File: config.mk
export PLATFORM = ihp-sg13g2
export DESIGN_NAME = des_round_sequencer
export DESIGN_NICKNAME = d
export VERILOG_FILES = /design/src/rtl/des_round_sequencer.sv
export SDC_FILE = /design/constraint.sdc
export NUM_CORES = 1
export LEC_CHECK = 0
export BUFFER_PORTS_ARGS = -buffer_cell sg13g2_buf_2
export CORE_ASPECT_RATIO = 0.7
export CORE_UTILIZATION = 40
export DETAILED_ROUTE_END_ITERATION = 8
export MAX_ROUTING_LAYER = Metal4
export PLACE_DENSITY = 0.71
export SYNTH_ARGS = -nofsm -noshare
export SYNTH_HDL_FRONTEND = slang
export SYNTH_SLANG_ARGS = --single-unit
File: constraint.sdc
create_clock -name clk -period 1.7 [get_ports clk]
set_input_delay 0.085 -clock clk [delete_from_list [all_inputs] [get_ports clk]]
set_output_delay 0.085 -clock clk [all_outputs]
set_load 0.02 [all_outputs]
File: src/rtl/des_round_sequencer.sv
// Iterative DES round sequencer: holds L/R and C/D, one round per cycle; f-function and PC-2 are external.
// Optional abort input is compiled in when DES_ABORT_EN is defined.
module des_round_sequencer (
  input  logic        clk,
  input  logic        rst,
  input  logic        in_valid,
  output logic        in_ready,
  input  logic        in_decrypt,
  input  logic [63:0] in_block,
  input  logic [55:0] in_cd,
  output logic [31:0] f_r,
  output logic [55:0] f_cd,
  input  logic [31:0] f_result,
  output logic        out_valid,
  input  logic        out_ready,
  output logic [63:0] out_block,
  output logic [3:0]  round
`ifdef DES_ABORT_EN
  ,
  input  logic        abort
`endif
);

  localparam int unsigned HALF_W = 32;
  localparam int unsigned KEY_W  = 28;
  localparam int unsigned RND_W  = 4;

  typedef enum logic [1:0] {IDLE, ROUND, DONE} state_e;

  state_e             state_q, state_d;
  logic [HALF_W-1:0]  l_q, l_d, r_q, r_d;
  logic [KEY_W-1:0]   c_q, c_d, d_q, d_d;
  logic [RND_W-1:0]   round_q, round_d;
  logic               dec_q, dec_d;
  logic               in_ready_q, in_ready_d;
  logic               out_valid_q, out_valid_d;
  logic               single_shift;
  logic               abort_hit;

  // Rotate a 28-bit key half by one or two places in either direction.
  function automatic logic [KEY_W-1:0] rot(input logic [KEY_W-1:0] x, input logic right,
                                           input logic one);
    if (right) return one ? {x[0], x[KEY_W-1:1]} : {x[1:0], x[KEY_W-1:2]};
    return one ? {x[KEY_W-2:0], x[KEY_W-1]} : {x[KEY_W-3:0], x[KEY_W-1:KEY_W-2]};
  endfunction

  // Single-place shift before rounds 1, 8, 15; the extra one after round 15 restores the loaded C/D.
  assign single_shift = (round_q == RND_W'(0)) || (round_q == RND_W'(7)) ||
                        (round_q == RND_W'(14)) || (round_q == RND_W'(15));

`ifdef DES_ABORT_EN
  assign abort_hit = abort && (state_q != IDLE);
`else
  assign abort_hit = 1'b0;
`endif

  always_comb begin
    state_d     = state_q;
    l_d         = l_q;
    r_d         = r_q;
    c_d         = c_q;
    d_d         = d_q;
    round_d     = round_q;
    dec_d       = dec_q;
    in_ready_d  = in_ready_q;
    out_valid_d = out_valid_q;
    case (state_q)
      IDLE: begin
        if (in_valid) begin
          state_d    = ROUND;
          l_d        = in_block[63:32];
          r_d        = in_block[31:0];
          dec_d      = in_decrypt;
          round_d    = '0;
          c_d        = in_decrypt ? in_cd[55:28] : rot(in_cd[55:28], 1'b0, 1'b1);
          d_d        = in_decrypt ? in_cd[27:0]  : rot(in_cd[27:0],  1'b0, 1'b1);
          in_ready_d = 1'b0;
        end
      end
      ROUND: begin
        l_d     = r_q;
        r_d     = l_q ^ f_result;
        round_d = round_q + RND_W'(1);
        c_d     = rot(c_q, dec_q, single_shift);
        d_d     = rot(d_q, dec_q, single_shift);
        if (round_q == RND_W'(15)) begin
          state_d     = DONE;
          out_valid_d = 1'b1;
        end
      end
      DONE: begin
        if (out_ready) begin
          state_d     = IDLE;
          out_valid_d = 1'b0;
          in_ready_d  = 1'b1;
        end
      end
      default: state_d = IDLE;
    endcase
    if (abort_hit) begin
      state_d     = IDLE;
      l_d         = '0;
      r_d         = '0;
      c_d         = '0;
      d_d         = '0;
      round_d     = '0;
      dec_d       = 1'b0;
      in_ready_d  = 1'b1;
      out_valid_d = 1'b0;
    end
  end

  always_ff @(posedge clk) begin
    if (rst) begin
      state_q     <= IDLE;
      l_q         <= '0;
      r_q         <= '0;
      c_q         <= '0;
      d_q         <= '0;
      round_q     <= '0;
      dec_q       <= 1'b0;
      in_ready_q  <= 1'b1;
      out_valid_q <= 1'b0;
    end else begin
      state_q     <= state_d;
      l_q         <= l_d;
      r_q         <= r_d;
      c_q         <= c_d;
      d_q         <= d_d;
      round_q     <= round_d;
      dec_q       <= dec_d;
      in_ready_q  <= in_ready_d;
      out_valid_q <= out_valid_d;
    end
  end

  assign in_ready  = in_ready_q;
  assign out_valid = out_valid_q;
  assign out_block = {r_q, l_q};
  assign round     = round_q;
  assign f_r       = r_q;
  assign f_cd      = {c_q, d_q};

endmodule

==> metrics.cfg, run 1 <==
[outcome]
outcome = complete, but fails checks
violations = fanout limit

[final_layout]
fin_cells = 1806
nNetsFinal = 1964
synthToLayoutAreaGrowth_pct = 34.65
diodes = 0
drive_above_1_share = 0.2265

[setup_path]
crit_type = flop to flop
required_ns = 1.95
end_kind = flop
path_max_fanout = 7
arrival_ns = 1.80
start_kind = flop
rrSetupSlack_ns = 0.15

[floorplan]
die_x_um = 281.8
n_tap_cell = 0
num_rows = 45
fp.dieH_um = 207.8
ios = 315
core-area_mm2 = 0.04189
start_util = 0.4072
fp.dieArea_mm2 = 0.05855

[pwr]
irDropWorstVdd_mv = 11.74
cellLeakagePower_nw = 1320
power.density_mw_per_mm2 = 454.4

[synthesis]
synthTopCellsByCount = 238 x nor2_1, 129 x dfrbpq_1, 122 x nand2_1
synthDistinctLibCells = 35
synth-seq-area-share = 0.3706
syn_area_mm2 = 0.01706
ys.flop_type = dfrbpq_1
yosysTopAreaCellShare = 0.3706
synth_warnings = 1
synth_top_area_cell = dfrbpq_1
synth-seq-cells = 129
yosysMostFrequentCell = nor2_1
synthTopCellsByArea = dfrbpq_1 37%, nor2_1 10%, nor4_1 6.0%
post_synth.cell_area_avg_um2 = 13.69
synth_cells = 1246

[sta]
drv_slew = 0
tightestPinTransition_ns = 0.5241
worst_clock_skew_ns = 0.005538
finalHoldViolCount = 0
fmax_ghz = 0.6453
finalCriticalPeriod_ns = 1.550
period_share = 0.9115
max-slew-margin-rel = 0.7910
tns_ns = 0
rsz0062_at_grt = no
setup_violations = 0
drv_fanout = 1

[clock_tree]
clock-sinks = 129
clock_latency_ns = 0.37
tritoncts = built
postCtsSetupBuffers = 0
path_clk_slew_ns = 0.03
ctsRootBufferMaster = buf_8
htree_levels = 5
cts_resized = 0
cts_buffers = 49
clock_path_buffers = 3

[drt]
vias = 10458
drc = 0
drt_pre_antenna_iters = 5
drt_first_iter_violations = 530
finalWirelength_mm = 49.39
postRouteAntennaNets = 0
drt-wirelength-per-cell_um = 27.35
viasPerCell = 5.791

[placed_design]
place_hpwl_mm = 39.63
portBuffers = 314
routabilityCongestion = 0.7429
dp_cells = 1711

[global_route]
grt.overflow.total = 0
grt_pass1_wl_mm = 75.22
grt_max_degree = 17
first_global_vias = 10822
track_usage = 0.1520
antenna_found_initial = 0

[job]
max_cap_violations = 0

[hold_path]
hold_class = input port to flop

==> power by group <==
part | internal, W | switching [W]
sequential | 0.00444 | 0.000196
combinational | 0.000793 | 0.00103
clock | 0.00279 | 0.00119
==> state kept, by name (all words and copies together), names as in the netlist <==
| signal | cells |
|---|---|
| c_q | 28 |
| d_q | 28 |
| dec_q | 1 |
| f_r | 32 |
| in_ready | 1 |
| l_q | 32 |
| out_valid | 1 |
| round | 4 |
| state_q | 2 |
==> cell type report <==
type | instances | area (um^2)
Fill cell | 2432 | 18920
Multi-Input combinational cell | 961 | 9161
Sequential cell | 129 | 6320
Timing Repair Buffer | 527 | 4971
Clock buffer | 49 | 1504
Tie cell | 129 | 936.2
Inverter | 10 | 67.13
Clock inverter | 1 | 5.443
==> placed cells by master (no fill, tap or decap), types with 2 or more instances in the layout <==
| cell | count |
|---|---|
| buf_2 | 335 |
| nor2_1 | 238 |
| buf_1 | 138 |
| dfrbpq_1 | 129 |
| tiehi | 129 |
| nand2_1 | 122 |
| o21ai_1 | 104 |
| and2_1 | 99 |
| nor4_1 | 94 |
| a21oi_1 | 86 |
| mux2_1 | 56 |
| nor3_1 | 55 |
| dlygate4sd3_1 | 46 |
| buf_8 | 40 |
| a22oi_1 | 34 |
| xnor2_1 | 32 |
| buf_16 | 16 |
| inv_1 | 8 |
| nor4_2 | 8 |
| nor2b_1 | 7 |
| nand2b_1 | 4 |
| or2_1 | 3 |
| a21o_1 | 3 |
| a221oi_1 | 3 |
| and3_1 | 3 |
| inv_4 | 2 |
| nor2_2 | 2 |
| and4_1 | 2 |
==> logic make-up (layout without fill, tap and decap cells) <==
kind of cell / after synthesis / in the layout / synth area share
AOI/OAI and AO/OA: 230 / 230 / 0.1275
xor gates and xnor gates: 32 / 32 / 0.02724
buffers and inverters: 155 / 587 / 0.09192
DFF: 129 / 129 / 0.3706
muxes: 57 / 57 / 0.06075
other: 1 / 129 / 0.0004256
and+or+nand+nor: 642 / 642 / 0.3216
==> metrics by stage <==
stage	instance area [um^2]	utilization	total power, W	setup slack (ns)	hold WS (ns)
after CTS	22970	0.5485	0.01047	0.1166	0.00007705
after detailed placement	20710	0.4945	0.006399	0.1800	0.3012
after global placement	20700	0.4943	0.006371	0.2459	0.3030
after global routing	22960	0.5483	0.01084	0.02230	0.001672
final	22960	0.5483	0.01044	0.1504	0.02638
after floorplan	17980	-	0.005733	0.4710	0.2068
==> path summary, 6_finish.rpt <==
| path | cells past startpoint | startpoint | endpoint |
|---|---|---|---|
| worst max-delay path | 8 | state_q[0] | f_r[21] |
| worst min-delay path | 5 | in_block[9] | f_r[9] |
| worst max register to register | 8 | state_q[0] | f_r[21] |
| worst min register to register | 2 | out_valid | out_valid |
==> per-layer routing <==
| metal | GRT usage | wire [um] | vias to the layer above |
|---|---|---|---|
| Metal1 | - | - | 5336 |
| Metal2 | 0.2579 | 24480 | 4825 |
| Metal3 | 0.1861 | 23420 | 297 |
| Metal4 | 0.0008345 | 1489 | 0 |
| Metal5 | - | 0 | - |
==> critical path, cell delays in order (launching register included) <==
cell           delay (ns)
dfrbpq_1             0.24
buf_1                0.23
buf_1                0.18
buf_1                0.16
nor2_1               0.07
a22oi_1              0.08
dlygate4sd3_1        0.38
nor2_1               0.03
nor2_1               0.06
==> repair_timing <==
item | CTS | global route
hold buffers | 46 | 0
endpoints found under the hold margin | 47 | 0
endpoints found under the setup margin | 0 | 1
Power figures use the tool's default switching activity.
==> inputs of run 2 (changes only) <==
Settings changed: PLACE_DENSITY 0.71 to 0.64.
==> metrics.cfg, run 2 (synthesis results as in run 1) <==
[sta]
finalCriticalPeriod_ns = 1.500
period_share = 0.8824
rsz0062_at_grt = no
worst_clock_skew_ns = 0.006728
fmax_ghz = 0.6667
drv_fanout = 1
max-slew-margin-rel = 0.8717
drv_slew = 0
tightestPinTransition_ns = 0.3216
hold_ws_ns = 0.02390
tns_ns = 0
setup_slack_ns = 0.2000
setup_violations = 0
finalHoldViolCount = 0

[drt]
vias = 10332
finalWirelength_mm = 49.41
drt_first_iter_violations = 490
metal3_length_mm = 23.72
drt_pre_antenna_iters = 5
wl_metal4_mm = 1.578
viasPerCell = 5.734
drc = 0
drt-wirelength-per-cell_um = 27.42
drt-metal2-wl_mm = 24.11
postRouteAntennaNets = 0

[setup_path]
end_kind = flop
required_ns = 1.91
start_kind = flop
arrival_ns = 1.71
reg2reg_depth = 7
rrSetupSlack_ns = 0.20
crit_type = flop to flop
path_max_fanout = 8

[final_layout]
diodes = 0
final_cell_mix = 331 x buf_2, 238 x nor2_1, 147 x buf_1
regArea_mm2 = 0.006320
multi_input_area_mm2 = 0.009161
layout_commonest_cell = buf_2
drive_above_1_share = 0.2225
nNetsFinal = 1960
nFillCells = 2538
synthToLayoutAreaGrowth_pct = 33.79

[pwr]
clkPwrFrac = 0.381
p_seq_frac = 0.448
p_sw_w = 0.002375
p_comb_frac = 0.172
p_sw_frac = 0.2289
power.density_mw_per_mm2 = 454.7
irDropWorstVdd_mv = 9.457
cellLeakagePower_nw = 1308
p_int_w = 0.007999

[global_route]
antenna_found_initial = 0
grt_pass1_wl_mm = 75.03
grt_max_degree = 17
first_global_vias = 10909
track_usage = 0.1520
grt.overflow.total = 0

[outcome]
outcome = complete, but fails checks
violations = fanout limit

[clock_tree]
cts_resized = 0
ctsRootBufferMaster = buf_8
clock-sinks = 129
cts_buffers = 49
path_clk_slew_ns = 0.02
tritoncts = built
clock_path_buffers = 3
clock_latency_ns = 0.37
htree_levels = 5

[floorplan]
ios = 315
fp.dieH_um = 207.8
n_tap_cell = 0
fp.dieArea_mm2 = 0.05855
num_rows = 45
die_x_um = 281.8
start_util = 0.4072
core-area_mm2 = 0.04189

[placed_design]
routabilityCongestion = 0.7282
portBuffers = 314
pre_cts_ws_ns = 0.2066
place_hpwl_mm = 39.91

[job]
max_cap_violations = 0

[hold_path]
hold_depth = 5
hold_class = input port to flop

-- run 2: cell types whose count changed in the layout (fill, tap and decap cells not counted) --
cell           previous run  this run
buf_1                   138       147
buf_2                   335       331
buf_8                    40        36
dlygate4sd3_1            46        41
-- run 2: worst max-delay path, cell delays in order (launching register included) --
cell      delay (ns)
dfrbpq_1        0.25
nand2_1         0.11
o21ai_1         0.22
buf_2           0.21
buf_1           0.18
and2_1          0.14
nor4_1          0.05
nor4_1          0.18
-- run 2: final cells by class --
class                           instances  share of cell area
Inverter                               10            0.002942
Clock buffer                           49             0.06592
Tie cell                              129             0.04103
Sequential cell                       129              0.2770
Clock inverter                          1           0.0002385
Multi-Input combinational cell        961              0.4015
Timing Repair Buffer                  523              0.2114
-- run 2: path summary, 6_finish.rpt --
path	from	end
max	round[2]	c_q[12]
min reg2reg	l_q[29]	l_q[29]
max reg2reg	round[2]	c_q[12]
min	in_block[11]	f_r[11]
-- run 2: layer usage --
metal / track usage / share of wire / vias to the layer above
Metal1: - / - / 5334
Metal2: 0.2531 / 0.49 / 4695
Metal3: 0.1896 / 0.48 / 303
Metal4: 0.001138 / 0.032 / 0
Metal5: - / 0 / -
-- run 2: what timing repair did --
item,in CTS,in global routing
hold buffers,41,0
setup buffers,0,0
endpoints found under the hold margin,41,0
-- run 2: metrics by stage --
step | cell area, um^2 | util | total power [W] | instances
floorplan | 17980 | - | 0.005733 | 1374
global placement | 20640 | 0.4927 | 0.006365 | 1711
detailed placement | 20640 | 0.4927 | 0.006383 | 1711
CTS | 22820 | 0.5448 | 0.01041 | 1802
global route | 22820 | 0.5448 | 0.01076 | 1802
finish | 22820 | 0.5448 | 0.01038 | 1802
-- run 2: power groups by stage --
stage / Clock, W / Sequential [W] / Combinational [W]
6_report: 0.00395 / 0.00464 / 0.00178
2_1_floorplan: 0 / 0.00475 / 0.000987
3_5_place_dp: 0 / 0.00467 / 0.00171
3_3_place_gp: 0 / 0.00467 / 0.00169
5_1_grt: 0.00414 / 0.00467 / 0.00195
4_1_cts: 0.00399 / 0.00465 / 0.00178
==> inputs of run 3 (changes only) <==
Clock period 1.7 ns to 1.4 ns, I/O delays scaled along.
==> metrics.cfg, run 3 (synthesis results as in run 1) <==
[sta]
drv_fanout = 1
drv_slew = 0
rsz0062_at_grt = no
fmax_ghz = 0.7607
period_share = 0.9390
worst_clock_skew_ns = 0.004930
finalCriticalPeriod_ns = 1.315
tns_ns = 0
setup_violations = 0
hold_ws_ns = 0.02278
max-slew-margin-rel = 0.8863
tightestPinTransition_ns = 0.2850
setup_slack_ns = 0.08536
finalHoldViolCount = 0

[outcome]
violations = fanout limit
outcome = complete, but fails checks

[placed_design]
pre_cts_ws_ns = 0.06673
portBuffers = 314
dp_cells = 1719
routabilityCongestion = 0.7314
place_hpwl_mm = 39.27

[final_layout]
drive_above_1_share = 0.2379
layout_commonest_cell = buf_2
final_util = 0.5628
synthToLayoutAreaGrowth_pct = 38.22
final_cell_mix = 347 x buf_2, 238 x nor2_1, 129 x tiehi
diodes = 0
fin_cells = 1841
nNetsFinal = 1999

[clock_tree]
ctsRootBufferMaster = buf_8
cts_buffers = 49
clock-sinks = 129
htree_levels = 5
clock_path_buffers = 3
clock_latency_ns = 0.37
path_clk_slew_ns = 0.02
tritoncts = built

[job]
max_cap_violations = 0

[setup_path]
regToRegStartpoint = round[0]
cp_common_cell = nor4_1
path_max_fanout = 7
arrival_ns = 1.53
crit_path_end = d_q[13]
slowest_delay_ns = 0.21
path_cells = or4_1, o21ai_1, buf_2, buf_1, and2_1, nor4_1, nor4_1
crit_type = flop to flop
rrSetupSlack_ns = 0.09
slowest_stage = or4_1
startpoint = round[0]
start_kind = flop
end_kind = flop
r2r-end = d_q[13]
reg2reg_depth = 7
required_ns = 1.62

[pwr]
p_sw_w = 0.002935
p_sw_frac = 0.2304
p_int_w = 0.009800
p_comb_frac = 0.179
clkPwrFrac = 0.379
p_seq_frac = 0.442
cellLeakagePower_nw = 1291
irDropWorstVdd_mv = 8.795
power.density_mw_per_mm2 = 540.3

[floorplan]
ios = 315
core-area_mm2 = 0.04189
num_rows = 45
fp.dieArea_mm2 = 0.05855
die_x_um = 281.8
fp.dieH_um = 207.8
start_util = 0.4072
n_tap_cell = 0

[drt]
viasPerCell = 5.705
drt_first_iter_violations = 506
drt-wirelength-per-cell_um = 27.09
finalWirelength_mm = 49.87
drc = 0
postRouteAntennaNets = 0
vias = 10502
drt_pre_antenna_iters = 4

[hold_path]
hold_class = input port to flop

[global_route]
first_global_vias = 10827
grt_pass1_wl_mm = 75.81
grt_max_degree = 17
grt.overflow.total = 0
track_usage = 0.1543
antenna_found_initial = 0

==> run 3: cell count changes in the layout (fill, tap and decap cells not counted), sizes merged <==
cell	change
buf	+9
dlygate4sd3	+30
==> run 3: per-stage QoR <==
step | area [um^2] | power, W
finish | 23570 | 0.01274
global route | 23570 | 0.01321
CTS | 23500 | 0.01275
detailed placement | 20830 | 0.007773
global placement | 20830 | 0.007754
floorplan | 17980 | 0.006961
==> run 3: per-layer routing <==
metal   share of wire  vias to the layer above  wire [um]  track usage
Metal1              -                     5416          -            -
Metal3           0.46                      260      22900       0.1832
Metal5              0                        -          0            -
Metal2           0.51                     4826      25450       0.2694
Metal4          0.030                        0       1514    0.0009862
==> run 3: worst min-delay path by stage <==
stage,from,end,slack [ns],depth (start not counted)
global placement,out_ready,state_q[1],0.29,4
CTS,in_block[2],f_r[2],0.002,5
detailed placement,out_ready,state_q[1],0.29,4
global route,f_result[27],f_r[27],0.02,5
finish,in_block[2],f_r[2],0.02,5
floorplan,out_ready,state_q[1],0.19,3
==> run 3: layout make-up <==
class	count	area, um^2
clock inverters	1	5.443
clock buffers	49	1504
multi-input cells	961	9201
tie cells	129	936.2
inverters	10	67.13
repair buffers	562	5538
fillers	2418	18310
flip-flops and latches	129	6323
==> run 3: critical path: cells and delay by family (launching register included) <==
kind | cells | cell delay [ns]
flops | 1 | 0.19
buf+inv | 2 | 0.33
simple gates | 4 | 0.55
compound gates | 1 | 0.10
==> run 3: repair_timing <==
item                       CTS  global route
setup buffers                0             1
hold buffers                71             0
hold endpoints to repair    58             0
setup endpoints to repair    0            42
resized for setup            0            16
==> run 3: power groups by stage <==
stage               logic, W  clock network, W  registers, W
finish               0.00228           0.00483       0.00563
global route         0.00249           0.00506       0.00567
CTS                  0.00225           0.00487       0.00563
detailed placement   0.00211                 0       0.00566
global placement     0.00209                 0       0.00566
floorplan            0.00120                 0       0.00576
